This run uses the IHP SG13G2 PDK with a modified .lib file. The gates' delay, capacitance and power values were changed, so the results differ from those of the original IHP SG13G2. The other PDK files (.lef, .gds, wire RC) are unchanged.

===== config.mk =====
export PLATFORM = ihp-sg13g2
export DESIGN_NAME = serial_subtractor
export DESIGN_NICKNAME = d
export VERILOG_FILES = /design/src/rtl/sub_pkg.sv /design/src/rtl/serial_subtractor_fs_cell.sv /design/src/rtl/serial_subtractor.sv
export SDC_FILE = /design/constraint.sdc
export NUM_CORES = 1
export LEC_CHECK = 0
export ABC_AREA = 1
export BUFFER_PORTS_ARGS = -buffer_cell sg13g2_buf_2
export CAP_MARGIN = 20
export CORE_MARGIN = 35
export CORE_UTILIZATION = 25
export CTS_CLUSTER_DIAMETER = 40
export DETAILED_ROUTE_END_ITERATION = 10
export HOLD_SLACK_MARGIN = 0.15
export LIB_FILES = /design/modified/sg13g2_stdcell_typ_1p20V_25C.lib
export PLACE_DENSITY = 0.41
export SYNTH_ARGS = -nofsm -noshare
export SYNTH_HDL_FRONTEND = slang
export SYNTH_SLANG_ARGS = --single-unit

===== constraint.sdc =====
create_clock -name clk -period 0.8 [get_ports clk]
set_clock_uncertainty 0.15 [all_clocks]
set_input_delay 0.08 -clock clk [delete_from_list [all_inputs] [get_ports clk]]
set_output_delay 0.08 -clock clk [all_outputs]
set_load 0.01 [all_outputs]

===== src/rtl/sub_pkg.sv =====
// Shared types and helpers for the digit-serial subtractor.
package sub_pkg;

  typedef enum logic [1:0] {
    IDLE = 2'd0,
    RUN  = 2'd1,
    DONE = 2'd2
  } state_t;

  // Width of a counter that must hold values 0..n-1 (at least one bit).
  function automatic int unsigned cnt_width(input int unsigned n);
    if (n <= 32'd1) return 32'd1;
    return 32'($clog2(n));
  endfunction

endpackage


===== src/rtl/serial_subtractor_fs_cell.sv =====
// One-bit full-subtractor cell: d = x - y - bi, with borrow out.
module fs_cell (
  input  logic x,
  input  logic y,
  input  logic bi,
  output logic d,
  output logic bo
);

  assign d  = x ^ y ^ bi;
  assign bo = (~x & y) | (~(x ^ y) & bi);

endmodule


===== src/rtl/serial_subtractor.sv =====
// Digit-serial subtractor: diff = a - b - bin, DIGIT bits per clock, LSB first,
// with valid/ready handshakes on operands and result.
module serial_subtractor
  import sub_pkg::*;
#(
  parameter int unsigned WIDTH = 8,
  parameter int unsigned DIGIT = 1
) (
  input  logic             clk,
  input  logic             rst,
  input  logic             in_valid,
  output logic             in_ready,
  input  logic [WIDTH-1:0] a,
  input  logic [WIDTH-1:0] b,
  input  logic             bin,
  output logic             out_valid,
  input  logic             out_ready,
  output logic [WIDTH-1:0] diff,
  output logic             bout,
  output logic             zero,
  output logic             ovf
);

  localparam int unsigned STEPS = WIDTH / DIGIT;
  localparam int unsigned CW    = cnt_width(STEPS);
  localparam logic [CW-1:0] LAST = CW'(STEPS - 1);

  if (DIGIT == 0 || (WIDTH % DIGIT) != 0) begin : g_bad_digit
    $error("serial_subtractor: WIDTH must be a non-zero multiple of DIGIT");
  end

  state_t           state_q, state_d;
  logic [WIDTH-1:0] a_sr, a_sr_d;
  logic [WIDTH-1:0] b_sr, b_sr_d;
  logic [WIDTH-1:0] res_sr, res_sr_d;
  logic [WIDTH-1:0] res_shift;
  logic [WIDTH-1:0] diff_d;
  logic             borrow_ff, borrow_d;
  logic [CW-1:0]    cnt, cnt_d;
  logic             bout_d, zero_d, ovf_d;
  logic             in_ready_d, out_valid_d;

  logic [DIGIT-1:0] dd;
  logic [DIGIT:0]   bc;

  // Borrow chain across the digit; bc[DIGIT-1] is the borrow into the digit's MSB.
  assign bc[0] = borrow_ff;

  for (genvar i = 0; i < DIGIT; i++) begin : g_cell
    fs_cell u_cell (
      .x  (a_sr[i]),
      .y  (b_sr[i]),
      .bi (bc[i]),
      .d  (dd[i]),
      .bo (bc[i+1])
    );
  end

  // New digit enters at the top so the LSB digit ends at bit 0 after STEPS shifts.
  assign res_shift = (res_sr >> DIGIT) | (WIDTH'(dd) << (WIDTH - DIGIT));

  always_comb begin
    state_d  = state_q;
    a_sr_d   = a_sr;
    b_sr_d   = b_sr;
    res_sr_d = res_sr;
    borrow_d = borrow_ff;
    cnt_d    = cnt;
    diff_d   = diff;
    bout_d   = bout;
    zero_d   = zero;
    ovf_d    = ovf;

    case (state_q)
      IDLE: begin
        if (in_valid) begin
          a_sr_d   = a;
          b_sr_d   = b;
          borrow_d = bin;
          cnt_d    = '0;
          state_d  = RUN;
        end
      end
      RUN: begin
        a_sr_d   = a_sr >> DIGIT;
        b_sr_d   = b_sr >> DIGIT;
        res_sr_d = res_shift;
        borrow_d = bc[DIGIT];
        cnt_d    = cnt + CW'(1);
        if (cnt == LAST) begin
          diff_d  = res_shift;
          bout_d  = bc[DIGIT];
          zero_d  = (res_shift == '0);
          ovf_d   = bc[DIGIT] ^ bc[DIGIT-1];
          state_d = DONE;
        end
      end
      DONE: begin
        if (out_ready) state_d = IDLE;
      end
      default: state_d = IDLE;
    endcase

    in_ready_d  = (state_d == IDLE);
    out_valid_d = (state_d == DONE);
  end

  always_ff @(posedge clk) begin
    if (rst) begin
      state_q   <= IDLE;
      a_sr      <= '0;
      b_sr      <= '0;
      res_sr    <= '0;
      borrow_ff <= 1'b0;
      cnt       <= '0;
      diff      <= '0;
      bout      <= 1'b0;
      zero      <= 1'b0;
      ovf       <= 1'b0;
      in_ready  <= 1'b1;
      out_valid <= 1'b0;
    end else begin
      state_q   <= state_d;
      a_sr      <= a_sr_d;
      b_sr      <= b_sr_d;
      res_sr    <= res_sr_d;
      borrow_ff <= borrow_d;
      cnt       <= cnt_d;
      diff      <= diff_d;
      bout      <= bout_d;
      zero      <= zero_d;
      ovf       <= ovf_d;
      in_ready  <= in_ready_d;
      out_valid <= out_valid_d;
    end
  end

endmodule


===== ihp-sg13g2_excerpts/config.mk =====
# Some lines of ihp-sg13g2/config.mk
# A value set with ?= is a default, which the design's own settings replace.
export DONT_USE_CELLS += \
sg13g2_lgcp_1 \
sg13g2_sighold \
sg13g2_slgcp_1 \
sg13g2_dfrbp_2
export MIN_ROUTING_LAYER    ?= Metal2
export MAX_ROUTING_LAYER    ?= Metal5

===== ihp-sg13g2_excerpts/tech.lef =====
# Some lines of ihp-sg13g2/lef/sg13g2_tech.lef
LAYER Metal2
  TYPE ROUTING ;
  DIRECTION VERTICAL ;
  PITCH 0.48 ;
  WIDTH 0.20 ;
END Metal2
LAYER Metal3
  TYPE ROUTING ;
  DIRECTION HORIZONTAL ;
  PITCH 0.42 ;
  WIDTH 0.20 ;
END Metal3
LAYER Metal4
  TYPE ROUTING ;
  DIRECTION VERTICAL ;
  PITCH 0.48 ;
  WIDTH 0.20 ;
END Metal4
LAYER Metal5
  TYPE ROUTING ;
  DIRECTION HORIZONTAL ;
  PITCH 0.42 ;
  WIDTH 0.20 ;
END Metal5
# Some lines of ihp-sg13g2/lef/sg13g2_stdcell.lef
SITE CoreSite
  CLASS CORE ;
  SIZE 0.48 BY 3.78 ;
END CoreSite

===== ihp-sg13g2_excerpts/setRC.tcl =====
# Some lines of ihp-sg13g2/setRC.tcl
# kohm/um and pF/um, for estimates until the routed wires are extracted.
set_layer_rc -layer Metal2 -resistance 2.53519E-03 -capacitance 1.69121E-04
set_layer_rc -layer Metal3 -resistance 1.54329E-03 -capacitance 1.82832E-04
set_layer_rc -layer Metal4 -resistance 6.31424E-04 -capacitance 1.66454E-04
set_layer_rc -layer Metal5 -resistance 6.84051E-04 -capacitance 8.57431E-05
set_wire_rc -signal -resistance 2.07259E-03 -capacitance 1.73072E-04
set_wire_rc -clock -resistance 2.48603E-03 -capacitance 1.44812E-04

===== ihp-sg13g2_excerpts/modified/cells.lib =====
/* modified .lib (not the original values) */
/* Excerpt of the modified library that the flow read. It holds, for a selection of cell families,
   the type with the most total area after synthesis of run 1. It also covers part of the worst
   setup path after synthesis of run 1. Some of that path's arcs have their delay table, with only
   the index points near the path's slews and loads. Further tables are examples, with their first
   few index points only. Other cells, attributes and tables are omitted. */
/* /design/modified/sg13g2_stdcell_typ_1p20V_25C.lib (modified) */
library (sg13g2_stdcell_typ_1p20V_25C) {
  delay_model : table_lookup;
  capacitive_load_unit (1,pf);
  leakage_power_unit : "1pW";
  time_unit : "1ns";
  voltage_unit : "1V";
  input_threshold_pct_fall : 50;
  input_threshold_pct_rise : 50;
  nom_voltage : 1.2;
  output_threshold_pct_fall : 50;
  output_threshold_pct_rise : 50;
  slew_lower_threshold_pct_fall : 20;
  slew_lower_threshold_pct_rise : 20;
  slew_upper_threshold_pct_fall : 80;
  slew_upper_threshold_pct_rise : 80;
  power_lut_template (POWER_7x7ds1) {
    variable_1 : input_transition_time;
    variable_2 : total_output_net_capacitance;
  }
  lu_table_template (TIMING_DELAY_7x7ds1) {
    variable_1 : input_net_transition;
    variable_2 : total_output_net_capacitance;
  }
  power_lut_template (passive_POWER_7x1ds1) {
    variable_1 : input_transition_time;
  }
  cell (sg13g2_a22oi_1) {
    area : 10.8486;
    cell_leakage_power : 301.337;
    pin (Y) {
      direction : "output";
      function : "!((A1*A2)+(B1*B2))";
      max_capacitance : 0.3;
      timing () {
        related_pin : "A1";
        timing_sense : negative_unate;
        timing_type : combinational;
        cell_rise (TIMING_DELAY_7x7ds1) {
          index_1 ("0.0186, 0.0966, 0.174");
          index_2 ("0.001, 0.0234");
          values ( \
            "0.0340674, 0.116897", \
            "0.0516776, 0.137879", \
            "0.0621498, 0.155345" \
          );
        }
      }
    }
    pin (A1) {
      direction : "input";
      capacitance : 0.00254496;
    }
    pin (A2) {
      direction : "input";
      capacitance : 0.00253847;
    }
    pin (B1) {
      direction : "input";
      capacitance : 0.00249105;
    }
    pin (B2) {
      direction : "input";
      capacitance : 0.00247262;
    }
  }
  cell (sg13g2_buf_8) {
    area : 23.5872;
    cell_leakage_power : 1309.18;
    pin (X) {
      direction : "output";
      function : "A";
      max_capacitance : 2.4;
      timing () {
        related_pin : "A";
        timing_sense : positive_unate;
        timing_type : combinational;
        cell_fall (TIMING_DELAY_7x7ds1) {
          index_1 ("0.0186, 0.0966");
          index_2 ("0.001, 0.1872");
          values ( \
            "0.0434982, 0.088723", \
            "0.0691366, 0.115196" \
          );
        }
      }
    }
    pin (A) {
      direction : "input";
      capacitance : 0.00719526;
    }
  }
  cell (sg13g2_dfrbpq_1) {
    area : 48.9888;
    cell_leakage_power : 1317.13;
    pin (Q) {
      direction : "output";
      function : "IQ";
      max_capacitance : 0.3;
      timing () {
        related_pin : "CLK";
        timing_sense : non_unate;
        timing_type : rising_edge;
        cell_rise (TIMING_DELAY_7x7ds1) {
          index_1 ("0.0186, 0.0966");
          index_2 ("0.0234, 0.039");
          values ( \
            "0.170598, 0.203951", \
            "0.199971, 0.233413" \
          );
        }
      }
    }
    pin (CLK) {
      direction : "input";
      capacitance : 0.00224344;
      internal_power () {
        rise_power (passive_POWER_7x1ds1) {
          index_1 ("0.0186, 0.0966");
          values ( \
            "0.0142504, 0.013752" \
          );
        }
      }
    }
    pin (D) {
      direction : "input";
      capacitance : 0.00114989;
    }
    pin (RESET_B) {
      direction : "input";
      capacitance : 0.00412019;
    }
    ff (IQ,IQN) {
      clear : "RESET_B'";
      clocked_on : "CLK";
      next_state : "D";
    }
  }
  cell (sg13g2_inv_1) {
    area : 5.4432;
    cell_leakage_power : 103.955;
    pin (Y) {
      direction : "output";
      function : "!(A)";
      max_capacitance : 0.3;
      timing () {
        related_pin : "A";
        timing_sense : negative_unate;
        timing_type : combinational;
        cell_rise (TIMING_DELAY_7x7ds1) {
          index_1 ("0.0186, 0.0966");
          index_2 ("0.001, 0.0234");
          values ( \
            "0.0121332, 0.0500892", \
            "0.0235017, 0.0751536" \
          );
        }
      }
      internal_power () {
        related_pin : "A";
        rise_power (POWER_7x7ds1) {
          index_1 ("0.0186, 0.0966, 0.174");
          index_2 ("0.001, 0.0234");
          values ( \
            "0.00236866, 0.00304595", \
            "0.00236796, 0.00266893", \
            "0.00265418, 0.00258203" \
          );
        }
      }
    }
    pin (A) {
      direction : "input";
      capacitance : 0.00286745;
    }
  }
  cell (sg13g2_inv_4) {
    area : 10.8864;
    pin (Y) {
      direction : "output";
      function : "!(A)";
      max_capacitance : 1.2;
      timing () {
        related_pin : "A";
        timing_sense : negative_unate;
        timing_type : combinational;
        cell_fall (TIMING_DELAY_7x7ds1) {
          index_1 ("0.0186, 0.0966");
          index_2 ("0.001, 0.0936");
          values ( \
            "0.00959611, 0.0425474", \
            "0.0188684, 0.0694294" \
          );
        }
      }
    }
    pin (A) {
      direction : "input";
      capacitance : 0.0112211;
    }
  }
  cell (sg13g2_nand2_1) {
    area : 7.2576;
    cell_leakage_power : 126.743;
    pin (Y) {
      direction : "output";
      function : "!(A*B)";
      max_capacitance : 0.3;
      timing () {
        related_pin : "A";
        timing_sense : negative_unate;
        timing_type : combinational;
        cell_fall (TIMING_DELAY_7x7ds1) {
          index_1 ("0.0186, 0.0966");
          index_2 ("0.001, 0.0234, 0.039");
          values ( \
            "0.0156776, 0.0645538, 0.0976992", \
            "0.0275242, 0.0861115, 0.119692" \
          );
        }
      }
      internal_power () {
        related_pin : "B";
        rise_power (POWER_7x7ds1) {
          index_1 ("0.0186, 0.0966");
          index_2 ("0.001, 0.0234");
          values ( \
            "0.00212915, 0.00229019", \
            "0.00196264, 0.0021416" \
          );
        }
      }
    }
    pin (A) {
      direction : "input";
      capacitance : 0.00196243;
    }
    pin (B) {
      direction : "input";
      capacitance : 0.00202512;
    }
  }
  cell (sg13g2_nand2_2) {
    area : 10.8864;
    pin (Y) {
      direction : "output";
      function : "!(A*B)";
      max_capacitance : 0.6;
      timing () {
        related_pin : "A";
        timing_sense : negative_unate;
        timing_type : combinational;
        cell_rise (TIMING_DELAY_7x7ds1) {
          index_1 ("0.0186, 0.0966");
          index_2 ("0.001, 0.0468");
          values ( \
            "0.0106313, 0.0450804", \
            "0.0202654, 0.067263" \
          );
        }
      }
    }
    pin (A) {
      direction : "input";
      capacitance : 0.0038023;
    }
    pin (B) {
      direction : "input";
      capacitance : 0.00388493;
    }
  }
  cell (sg13g2_nor2_1) {
    area : 7.2576;
    cell_leakage_power : 152.579;
    pin (Y) {
      direction : "output";
      function : "!(A+B)";
      max_capacitance : 0.3;
      timing () {
        related_pin : "A";
        timing_sense : negative_unate;
        timing_type : combinational;
        cell_rise (TIMING_DELAY_7x7ds1) {
          index_1 ("0.0186, 0.0966, 0.174");
          index_2 ("0.001, 0.0234, 0.039");
          values ( \
            "0.030622, 0.126229, 0.191768", \
            "0.0478957, 0.148949, 0.214708", \
            "0.0572816, 0.168773, 0.235371" \
          );
        }
      }
    }
    pin (A) {
      direction : "input";
      capacitance : 0.0022501;
    }
    pin (B) {
      direction : "input";
      capacitance : 0.0021601;
    }
  }
  cell (sg13g2_o21ai_1) {
    area : 9.072;
    cell_leakage_power : 205.157;
    pin (Y) {
      direction : "output";
      function : "!((A1+A2)*B1)";
      max_capacitance : 0.3;
      timing () {
        related_pin : "A2";
        timing_sense : negative_unate;
        timing_type : combinational;
        cell_rise (TIMING_DELAY_7x7ds1) {
          index_1 ("0.0186, 0.0966");
          index_2 ("0.001, 0.0234, 0.039");
          values ( \
            "0.0532203, 0.196891, 0.2946", \
            "0.0799866, 0.229313, 0.327342" \
          );
        }
      }
    }
    pin (A1) {
      direction : "input";
      capacitance : 0.00259609;
    }
    pin (A2) {
      direction : "input";
      capacitance : 0.00257226;
    }
    pin (B1) {
      direction : "input";
      capacitance : 0.00247142;
    }
  }
  cell (sg13g2_tiehi) {
    area : 7.2576;
    cell_leakage_power : 133.552;
    pin (L_HI) {
      direction : "output";
      function : "1";
    }
  }
}

# results with the modified .lib
Use of the excerpt's cells after synthesis of run 1.
Instances and area: dfrbpq_1 (number 41, total area 2008.5 sq um); nand2_1 (number 107, total area 776.6 sq um); inv_1 (number 46, total area 250.4 sq um); buf_8 (number 6, total area 141.5 sq um); a22oi_1 (number 9, total area 97.6 sq um); o21ai_1 (number 4, total area 36.3 sq um); nand2_2 (number 3, total area 32.7 sq um); nor2_1 (number 4, total area 29.0 sq um); inv_4 (number 2, total area 21.8 sq um); tiehi (number 1, total area 7.3 sq um); other types (11) (number 46, total area 459.0 sq um); total (number 269, total area 3860.7 sq um).

Worst setup path after synthesis of run 1, arc by arc. Ideal clock, no wire load.

Kind: flip-flop to flip-flop. Launch clock arrival: 0.0000 ns.

Arcs: dfrbpq_1 (pins CLK to Q, edge in and out rise to rise, input slew 0.0000 ns, output load 0.0235 pF, arc delay 0.1639 ns); inv_4 (pins A to Y, edge in and out rise to fall, input slew 0.0798 ns, output load 0.0075 pF, arc delay 0.0202 ns); nand2_2 (pins A to Y, edge in and out fall to rise, input slew 0.0132 ns, output load 0.0137 pF, arc delay 0.0192 ns); buf_8 (pins A to X, edge in and out rise to rise, input slew 0.0231 ns, output load 0.0308 pF, arc delay 0.0481 ns); inv_4 (pins A to Y, edge in and out rise to fall, input slew 0.0200 ns, output load 0.0211 pF, arc delay 0.0170 ns); buf_8 (pins A to X, edge in and out fall to fall, input slew 0.0132 ns, output load 0.0238 pF, arc delay 0.0473 ns); o21ai_1 (pins A2 to Y, edge in and out fall to rise, input slew 0.0168 ns, output load 0.0020 pF, arc delay 0.0589 ns); nand2_1 (pins A to Y, edge in and out rise to fall, input slew 0.0515 ns, output load 0.0028 pF, arc delay 0.0250 ns); inv_1 (pins A to Y, edge in and out fall to rise, input slew 0.0182 ns, output load 0.0011 pF, arc delay 0.0123 ns).

Arrival time: 0.4118 ns. Data required time: 0.5640 ns. Path slack: 0.1522 ns.

# results with the modified .lib
==> flow_summary.json, run 1 <==
{
  "grt_first_pass_wirelength_um": 12600,
  "worst_setup_hold_path_clk_slew_ns": 0.03,
  "timing.critical_path.from_type": "flop",
  "numPlacedInstances": 352,
  "path_cells": "inv_1 > dlygate4sd3_1 > nand2_1 > nand2_1 > nand2_1 > nand3_1 > inv_1",
  "r2r-end": "ovf$_SDFFE_PP0P_",
  "first_global_vias": 2057,
  "power.static_leakage_nw": 1390,
  "clk-insertion-delay-late_ns": 0.15,
  "min-delay-path-class": "reg2reg",
  "instances_no_fill": 427,
  "avgSynthCellArea_um2": 14.4,
  "metal3_length_um": 3430,
  "grt_remaining_overflow": 0,
  "final_min_period_over_clock_period": 0.970,
  "placementRows": 32,
  "timing.setup.critical_path_class": "reg2reg",
  "mostFrequentLayoutCell": "nand2_1",
  "yosys_warnings": 1,
  "synth_mux_area_frac": 0,
  "synth_comb_area_leader": "simple AND/OR/NAND/NOR gates",
  "synth_xor_xnor_area_share": 0,
  "worstHoldEndpoint": "diff[3]$_SDFFE_PP0P_",
  "grt_max_degree": 9,
  "post_synth_inst_count": 269,
  "initial_core_util": 0.258,
  "antenna_violation_net_count_after_detailed_routing": 0,
  "seqCellArea_um2": 2010,
  "layout-drive-gt1-share": 0.164,
  "dr_wl_metal4_um": 47,
  "nWellTaps": 0,
  "multi_input_area_um2": 1370,
  "dieWidth_um": 194,
  "syn_area_um2": 3860,
  "setup.reg_to_reg.worst_slack_ns": 0.02,
  "crit_path_end_kind": "flop",
  "globalplace.congestion": 0.499,
  "number_of_antenna_cells_inserted": 0,
  "crit_arrival_ns": 0.69,
  "crit_path_max_fanout": 3,
  "antenna_violations_before_repair": 0,
  "vias": 1898,
  "worstHoldPathCells": 2,
  "fanout_violations": 0,
  "route.detailed.drc": 0,
  "rr_startpoint": "borrow_ff$_SDFFE_PP0P_",
  "power_per_cell_area_nw_per_um2": 1040,
  "drt_pass1_iterations": 4,
  "clock_sink_count": 41,
  "post-layout-total-power_w": 0.00576,
  "dp.final_hpwl_um": 5980,
  "synth.distinct_cells": 21,
  "crit_required_ns": 0.71,
  "final_layout_net_count": 443,
  "worst_hold_startpoint": "res_sr[4]$_SDFFE_PP0P_",
  "floorplan.core_area_um2": 15000,
  "cpMaxStageDelayCell": "dlygate4sd3_1",
  "wl_um": 8000,
  "wl_metal2_um": 4530,
  "final.fill_count": 1007,
  "drt_first_iter_violations": 80,
  "cpMostUsedCell": "nand2_1",
  "timing.final.max_slew_violations": 0,
  "pin_slew_with_the_least_headroom_to_its_limit_ns": 0.109,
  "io_buffers": 33,
  "die_height_um": 194,
  "clock.fmax_mhz": 1290,
  "die-area_um2": 37700,
  "via_per_inst": 4.44,
  "ys_seq_area_frac": 0.520,
  "max_stage_delay_ns": 0.26,
  "setup-violations-final": 0,
  "syn_to_final_growth_pct": 44.1,
  "cts_buffer_depth": 2,
  "yosys_register_bits": 41,
  "cts_root_buffer": "buf_4",
  "cts-buffers-inserted": 9,
  "compound_gate_portion_of_the_synthesized_area": 0.0577,
  "synth-simple-area-share": 0.296,
  "worst-r2r-cell-count": 7,
  "relative_slew_margins": 0.956,
  "drv.max_cap_violation_count": 0,
  "final.min_clock_period_ns": 0.776,
  "cts_tree": "done",
  "layout_common_cells": "107 x nand2_1, 57 x dlygate4sd3_1, 46 x inv_1, 46 x buf_2, 41 x tiehi",
  "io_count": 34,
  "outcome": "finished, final reports clean",
  "drt-wirelength-per-cell_um": 18.7,
  "hold_viol_final": 0,
  "cts_max_level": 3,
  "vdd.ir_drop.worst_uv": 11500,
  "grt.total_usage": 0.0304
}
worst max-delay path, delay by kind of cell, from the launching register on:
family / cells / cell delay (ns)
and+or+nand+nor: 4 / 0.10
buffers and inverters: 3 / 0.29
DFF: 1 / 0.15
routing by layer:
metal | vias up | global-route usage | share of wire
Metal5 | - | 0 | 0
Metal3 | 8 | 0.0483 | 0.43
Metal1 | 1124 | - | -
Metal2 | 766 | 0.0762 | 0.57
Metal4 | 0 | 0 | 0.0059
per-stage QoR:
step                TNS [ns]   util  hold WS, ns  worst slack, ns  area (um^2)
floorplan                  0      -       0.0232            0.152         4150
global placement           0  0.295       0.0440           0.0727         4420
detailed placement         0  0.295       0.0451           0.0762         4420
CTS                        0  0.366       0.0570           0.0111         5480
global route         -0.0131  0.371       0.0693         -0.00580         5560
finish                     0  0.371       0.0554           0.0240         5560
cell families after synthesis:
logic type / Yosys count
compound gates: 22
buf+inv: 61
flops: 41
other cells: 1
simple gates: 144
report_power, final:
| group | internal (W) | total [W] | switching, W |
|---|---|---|---|
| combinational | 0.000394 | 0.000573 | 0.000179 |
| clock | 0.00102 | 0.00147 | 0.000445 |
| sequential | 0.00371 | 0.00372 | 0.0000146 |
| total | 0.00512 | 0.00576 | 0.000638 |
synth_stat cells:
library cell / number / area [um^2]
inv_4: 2 / 21.8
nand2_2: 3 / 32.7
buf_8: 6 / 142
nor2_1: 4 / 29.0
nor2b_1: 1 / 9.07
inv_1: 46 / 250
nand3b_1: 2 / 25.4
nor2_2: 2 / 21.8
a22oi_1: 9 / 97.6
nand3_1: 18 / 163
dfrbpq_1: 41 / 2010
buf_2: 4 / 36.3
nand2_1: 107 / 777
a21o_1: 2 / 25.4
a21oi_1: 7 / 63.5
nand2b_1: 3 / 27.2
inv_2: 2 / 14.5
buf_4: 1 / 14.5
nand2b_2: 4 / 58.1
tiehi: 1 / 7.26
o21ai_1: 4 / 36.3
timing repair:
action                                  4_1_cts  5_1_grt
gates resized for setup                       0        2
endpoints found under the hold margin        41       18
endpoints found under the setup margin        0        5
setup buffers                                 0        2
hold buffers                                 53        5
how the worst max path moves through the flow:
stage                            from                endpoint  depth (start not counted)  slack (ns)
2_1_floorplan    out_valid$_SDFF_PP0_  res_sr[5]$_SDFFE_PP0P_                          8        0.15
3_3_place_gp     out_valid$_SDFF_PP0_    a_sr[3]$_SDFFE_PP0P_                          9        0.07
3_5_place_dp     out_valid$_SDFF_PP0_    a_sr[0]$_SDFFE_PP0P_                          9        0.08
4_1_cts        res_sr[7]$_SDFFE_PP0P_       zero$_SDFFE_PP0P_                          8        0.01
5_1_grt        borrow_ff$_SDFFE_PP0P_        ovf$_SDFFE_PP0P_                          7      -0.006
6_report       borrow_ff$_SDFFE_PP0P_        ovf$_SDFFE_PP0P_                          7        0.02
state kept, by name, indices dropped and copies added, names as in the netlist:
register,flops
a_sr,8
borrow_ff,1
cnt,3
bout,1
ovf,1
b_sr,8
in_ready,1
state_q,1
res_sr,7
out_valid,1
zero,1
diff,8
area by class of cell:
type                       count  share of cell area
sequential                    41               0.362
timing repair buffer         113               0.253
multi-input combinational    166               0.246
tie                           41              0.0535
inverter                      50              0.0515
clock buffer                  16              0.0349
Power figures use the tool's default switching activity.
==> inputs of run 2 (changes only) <==
==> constraint.sdc (replaced) <==
create_clock -name clk -period 0.8 [get_ports clk]
set_clock_uncertainty 0.15 [all_clocks]
set_input_delay 0 -clock clk [delete_from_list [all_inputs] [get_ports clk]]
set_output_delay 0 -clock clk [all_outputs]
set_load 0.01 [all_outputs]
# results with the modified .lib
==> flow_summary.json, run 2 (synthesized netlist as in run 1, its figures left out) <==
{
  "vdd.ir_drop.worst_uv": 23000,
  "timing.critical_path.max_delay_family": "buffers and inverters",
  "cp-startpoint": "rst",
  "final_area_um2": 5950,
  "setup.worst_path.end": "borrow_ff$_SDFFE_PP0P_",
  "timing.setup.critical_path_class": "in2reg",
  "die_height_um": 194,
  "antenna_violations_before_repair": 0,
  "initial_core_util": 0.258,
  "antenna_violation_net_count_after_detailed_routing": 0,
  "worst-r2r-cell-count": 5,
  "cts_buffer_depth": 2,
  "setup-violations-final": 0,
  "hold_viol_final": 0,
  "crit_cells": 6,
  "cpMaxStageDelayCell": "dlygate4sd3_1",
  "wl_um": 7960,
  "die-area_um2": 37700,
  "nWellTaps": 0,
  "max_stage_delay_ns": 0.27,
  "grt.total_usage": 0.0300,
  "drt_pass1_iterations": 4,
  "dieWidth_um": 194,
  "clock.fmax_mhz": 1280,
  "io_count": 34,
  "relative_slew_margins": 0.963,
  "final.fill_count": 994,
  "grt_remaining_overflow": 0,
  "groute.layer.metal2.usage": 0.0774,
  "drt-wirelength-per-cell_um": 17.7,
  "cp.buffers_inverters": 5,
  "io_buffers": 33,
  "drt_first_iter_violations": 37,
  "r2r-end": "res_sr[1]$_SDFFE_PP0P_",
  "worst_hold_startpoint": "rst",
  "globalplace.congestion": 0.494,
  "biggestRegsByFlops": "a_sr: 8 flops, b_sr: 8 flops, diff: 8 flops",
  "min-delay-path-class": "in2reg",
  "final_layout_net_count": 465,
  "floorplan.core_area_um2": 15000,
  "post-route-worst-setup-slack_ns": 0.0213,
  "crit_arrival_ns": 0.69,
  "worst_setup_hold_path_clk_slew_ns": 0.03,
  "cts_max_level": 3,
  "timing.final.max_slew_violations": 0,
  "detailedPlace.worstSlack_ns": 0.0678,
  "fanout_violations": 0,
  "power.static_leakage_nw": 1350,
  "grt_most_used_layer": "Metal2",
  "layout-drive-gt1-share": 0.151,
  "crit_path_end_kind": "flop",
  "timing.critical_path.from_type": "primary input",
  "final.min_clock_period_ns": 0.779,
  "rr_startpoint": "res_sr[2]$_SDFFE_PP0P_",
  "cts_root_buffer": "buf_4",
  "grt_first_pass_wirelength_um": 12700,
  "outcome": "finished, final reports clean",
  "clock_sink_count": 41,
  "crit_required_ns": 0.71,
  "final_min_period_over_clock_period": 0.973,
  "cpMostUsedCell": "dlygate4sd3_1",
  "power_per_cell_area_nw_per_um2": 989,
  "syn_to_final_growth_pct": 54.0,
  "dp.final_hpwl_um": 5850,
  "cts_tree": "done",
  "crit_path_max_fanout": 8,
  "pin_slew_with_the_least_headroom_to_its_limit_ns": 0.0921,
  "path_cells": "dlygate4sd3_1 > buf_2 > inv_2 > dlygate4sd3_1 > nand3_1 > inv_1",
  "route.detailed.drc": 0,
  "clk-insertion-delay-late_ns": 0.15,
  "global_routing_metal4_resource_utilization": 0,
  "number_of_antenna_cells_inserted": 0,
  "first_global_vias": 2057,
  "grt_max_degree": 9,
  "vias": 1936,
  "post-layout-total-power_w": 0.00588,
  "drv.max_cap_violation_count": 0,
  "setup.reg_to_reg.worst_slack_ns": 0.03,
  "mostFrequentLayoutCell": "nand2_1",
  "post_dp_cell_area_um2": 4400,
  "placementRows": 32,
  "layout_common_cells": "107 x nand2_1, 82 x dlygate4sd3_1, 45 x inv_1",
  "final_core_utilization": 0.397,
  "via_per_inst": 4.31,
  "cts-buffers-inserted": 9,
  "groute.layer.metal3.usage": 0.0458
}
==> run 2: changes by cell type in the layout (fill, tap and decap cells not counted), sizes merged <==
cell / before / now
buf: 72 / 69
dlygate4sd3: 57 / 82
==> run 2: power breakdown <==
group	total, W	internal [W]	switching (W)
sequential	0.00372	0.00371	0.0000137
combinational	0.000687	0.000505	0.000182
clock	0.00147	0.00102	0.000449
==> run 2: layout make-up <==
class,count,area [um^2],share of cell area
inverter,50,288,0.0485
clock buffer,16,194,0.0326
multi-input combinational,166,1370,0.230
sequential,41,2010,0.338
tie,41,298,0.0500
timing repair buffer,135,1790,0.301
==> run 2: through the flow <==
stage | TNS (ns) | hold WS, ns | instances
5_1_grt | -0.00264 | 0.0707 | 449
3_3_place_gp | 0 | -0.0115 | 350
6_report | 0 | 0.0714 | 449
2_1_floorplan | 0 | -0.0568 | 309
3_5_place_dp | 0 | -0.0126 | 350
4_1_cts | 0 | 0.0609 | 441
==> run 2: how the worst min path moves through the flow <==
stage	to	cells after the start
after floorplan	a_sr[0]$_SDFFE_PP0P_	4
after global placement	diff[2]$_SDFFE_PP0P_	2
after detailed placement	diff[1]$_SDFFE_PP0P_	2
after CTS	diff[3]$_SDFFE_PP0P_	2
after global routing	diff[4]$_SDFFE_PP0P_	3
final	diff[4]$_SDFFE_PP0P_	3
==> run 2: worst register-to-register path, stage delays in order, from the launching register on <==
cell,delay (ns)
dfrbpq_1,0.14
inv_1,0.02
dlygate4sd3_1,0.26
o21ai_1,0.07
nand2_1,0.03
inv_1,0.01
==> run 2: metal layers <==
| metal | vias to the layer above | wire (um) |
|---|---|---|
| Metal5 | - | 0 |
| Metal4 | 0 | 39 |
| Metal3 | 10 | 3300 |
| Metal2 | 770 | 4620 |
| Metal1 | 1156 | - |
==> run 2: timing repair <==
action                                 4_1_cts  5_1_grt
setup endpoints to repair                    0        7
hold buffers                                75        9
endpoints found under the hold margin       41       22
gates resized for setup                      0        3
setup buffers                                0        1
==> inputs of run 3 (changes only) <==
--- a/config.mk
+++ b/config.mk
@@ -14,7 +14,7 @@
 export DETAILED_ROUTE_END_ITERATION = 10
 export HOLD_SLACK_MARGIN = 0.15
 export LIB_FILES = /design/modified/sg13g2_stdcell_typ_1p20V_25C.lib
-export PLACE_DENSITY = 0.41
+export PLACE_DENSITY = 0.39
 export SYNTH_ARGS = -nofsm -noshare
 export SYNTH_HDL_FRONTEND = slang
 export SYNTH_SLANG_ARGS = --single-unit
==> constraint.sdc (replaced) <==
create_clock -name clk -period 1 [get_ports clk]
set_clock_uncertainty 0.15 [all_clocks]
set_input_delay 0 -clock clk [delete_from_list [all_inputs] [get_ports clk]]
set_output_delay 0 -clock clk [all_outputs]
set_load 0.01 [all_outputs]
# results with the modified .lib
==> flow_summary.json, run 3 (synthesized netlist as in run 1, its figures left out) <==
{
  "outcome": "finished with violations",
  "failed_checks": "setup timing",
  "post-layout-total-power_w": 0.00478,
  "grt_first_pass_wirelength_um": 13600,
  "final_layout_net_count": 482,
  "path_cells": "dlygate4sd3_1 > buf_2 > dlygate4sd3_1 > a22oi_1 > dlygate4sd3_1 > nand2_1 > nand2_1 > inv_1",
  "post-route-worst-setup-slack_ns": -0.000552,
  "cts_tree": "done",
  "clock_sink_count": 41,
  "timing.critical_path.from_type": "primary input",
  "wl_um": 8540,
  "grt_remaining_overflow": 0,
  "grt.total_usage": 0.0320,
  "hold_viol_final": 0,
  "cpMostUsedCell": "dlygate4sd3_1",
  "mostFrequentLayoutCell": "nand2_1",
  "timing.final.max_slew_violations": 0,
  "max_stage_delay_ns": 0.26,
  "drt-wirelength-per-cell_um": 18.3,
  "vias": 2061,
  "power_per_cell_area_nw_per_um2": 762,
  "antenna_violations_before_repair": 0,
  "detailedPlace.worstSlack_ns": 0.227,
  "die-area_um2": 37700,
  "relative_slew_margins": 0.954,
  "pin_slew_with_the_least_headroom_to_its_limit_ns": 0.114,
  "timing.setup.critical_path_class": "in2reg",
  "clock.fmax_mhz": 999,
  "post_dp_cell_area_um2": 4360,
  "cpMaxStageDelayCell": "dlygate4sd3_1",
  "syn_to_final_growth_pct": 62.5,
  "cp.buffers_inverters": 5,
  "initial_core_util": 0.258,
  "io_buffers": 33,
  "cts_root_buffer": "buf_4",
  "placementRows": 32,
  "crit_arrival_ns": 0.91,
  "via_per_inst": 4.42,
  "crit_path_end_kind": "flop",
  "route.detailed.drc": 0,
  "clk-insertion-delay-late_ns": 0.15,
  "final.min_clock_period_ns": 1.00,
  "layout_common_cells": "107 x nand2_1, 104 x dlygate4sd3_1, 46 x inv_1",
  "setup-violations-final": 1,
  "dieWidth_um": 194,
  "fanout_violations": 0,
  "layout-drive-gt1-share": 0.148,
  "drt_first_iter_violations": 41,
  "floorplan.core_area_um2": 15000,
  "crit_path_max_fanout": 1,
  "biggestRegsByFlops": "a_sr: 8 flops, b_sr: 8 flops, diff: 8 flops",
  "drt_pass1_iterations": 4,
  "cts-buffers-inserted": 9,
  "drv.max_cap_violation_count": 0,
  "antenna_violation_net_count_after_detailed_routing": 0,
  "worst_setup_hold_path_clk_slew_ns": 0.03,
  "nWellTaps": 0,
  "min-delay-path-class": "reg2reg",
  "timing.critical_path.max_delay_family": "buffers and inverters",
  "final_area_um2": 6270,
  "vdd.ir_drop.worst_uv": 7430,
  "power.static_leakage_nw": 1310,
  "dp.final_hpwl_um": 5870,
  "io_count": 34,
  "grt_max_degree": 9,
  "first_global_vias": 2148,
  "number_of_antenna_cells_inserted": 0,
  "final_min_period_over_clock_period": 1.00,
  "cts_buffer_depth": 2,
  "die_height_um": 194,
  "crit_required_ns": 0.91,
  "cts_max_level": 3,
  "globalplace.congestion": 0.489
}
==> run 3: final timing paths <==
kind                     startpoint                endpoint  slack [ns]  cells after the start
max                            b[1]    b_sr[1]$_SDFFE_PP0P_     -0.0006                      8
min            a_sr[4]$_SDFFE_PP0P_    a_sr[3]$_SDFFE_PP0P_         0.1                      4
max reg2reg  res_sr[4]$_SDFFE_PP0P_  res_sr[4]$_SDFFE_PP0P_        0.03                      6
min reg2reg    a_sr[4]$_SDFFE_PP0P_    a_sr[3]$_SDFFE_PP0P_         0.1                      4
==> run 3: final cells by class <==
| cell class | instances | area (um^2) |
|---|---|---|
| Fill cell | 967 | 8710 |
| Timing Repair Buffer | 152 | 2120 |
| Sequential cell | 41 | 2010 |
| Multi-Input combinational cell | 166 | 1370 |
| Tie cell | 41 | 298 |
| Inverter | 50 | 287 |
| Clock buffer | 16 | 194 |
==> run 3: per-stage QoR <==
stage	utilization	instances	setup TNS [ns]	hold WS (ns)
CTS	0.414	462	0	0.0657
global route	0.419	466	-0.00478	0.150
floorplan	-	309	0	-0.0568
finish	0.419	466	-0.000552	0.0979
global placement	0.291	345	0	-0.00524
detailed placement	0.291	345	0	-0.00733
==> run 3: what timing repair did <==
action / 4_1_cts / 5_1_grt
hold buffers: 101 / 7
endpoints found under the setup margin: 0 / 12
gates resized for setup: 0 / 6
setup buffers: 0 / 1
endpoints found under the hold margin: 41 / 9
==> run 3: where the power goes <==
part	switching, W	internal, W	total [W]
logic	0.000151	0.000477	0.000628
registers	0.0000152	0.00297	0.00298
clock network	0.000353	0.000818	0.00117
==> run 3: tightest hold or removal path, delay by kind of cell, from the launching register on <==
kind / cells / cell delay (ns)
compound gates: 1 / 0.04
buf+inv: 1 / 0.01
flops: 1 / 0.13
simple gates: 2 / 0.03
==> run 3: routing by layer <==
metal / global-route usage / wire (um) / vias up
Metal5: 0 / 0 / -
Metal4: 0 / 10 / 0
Metal3: 0.0511 / 3610 / 6
Metal2: 0.0800 / 4920 / 859
Metal1: - / - / 1196
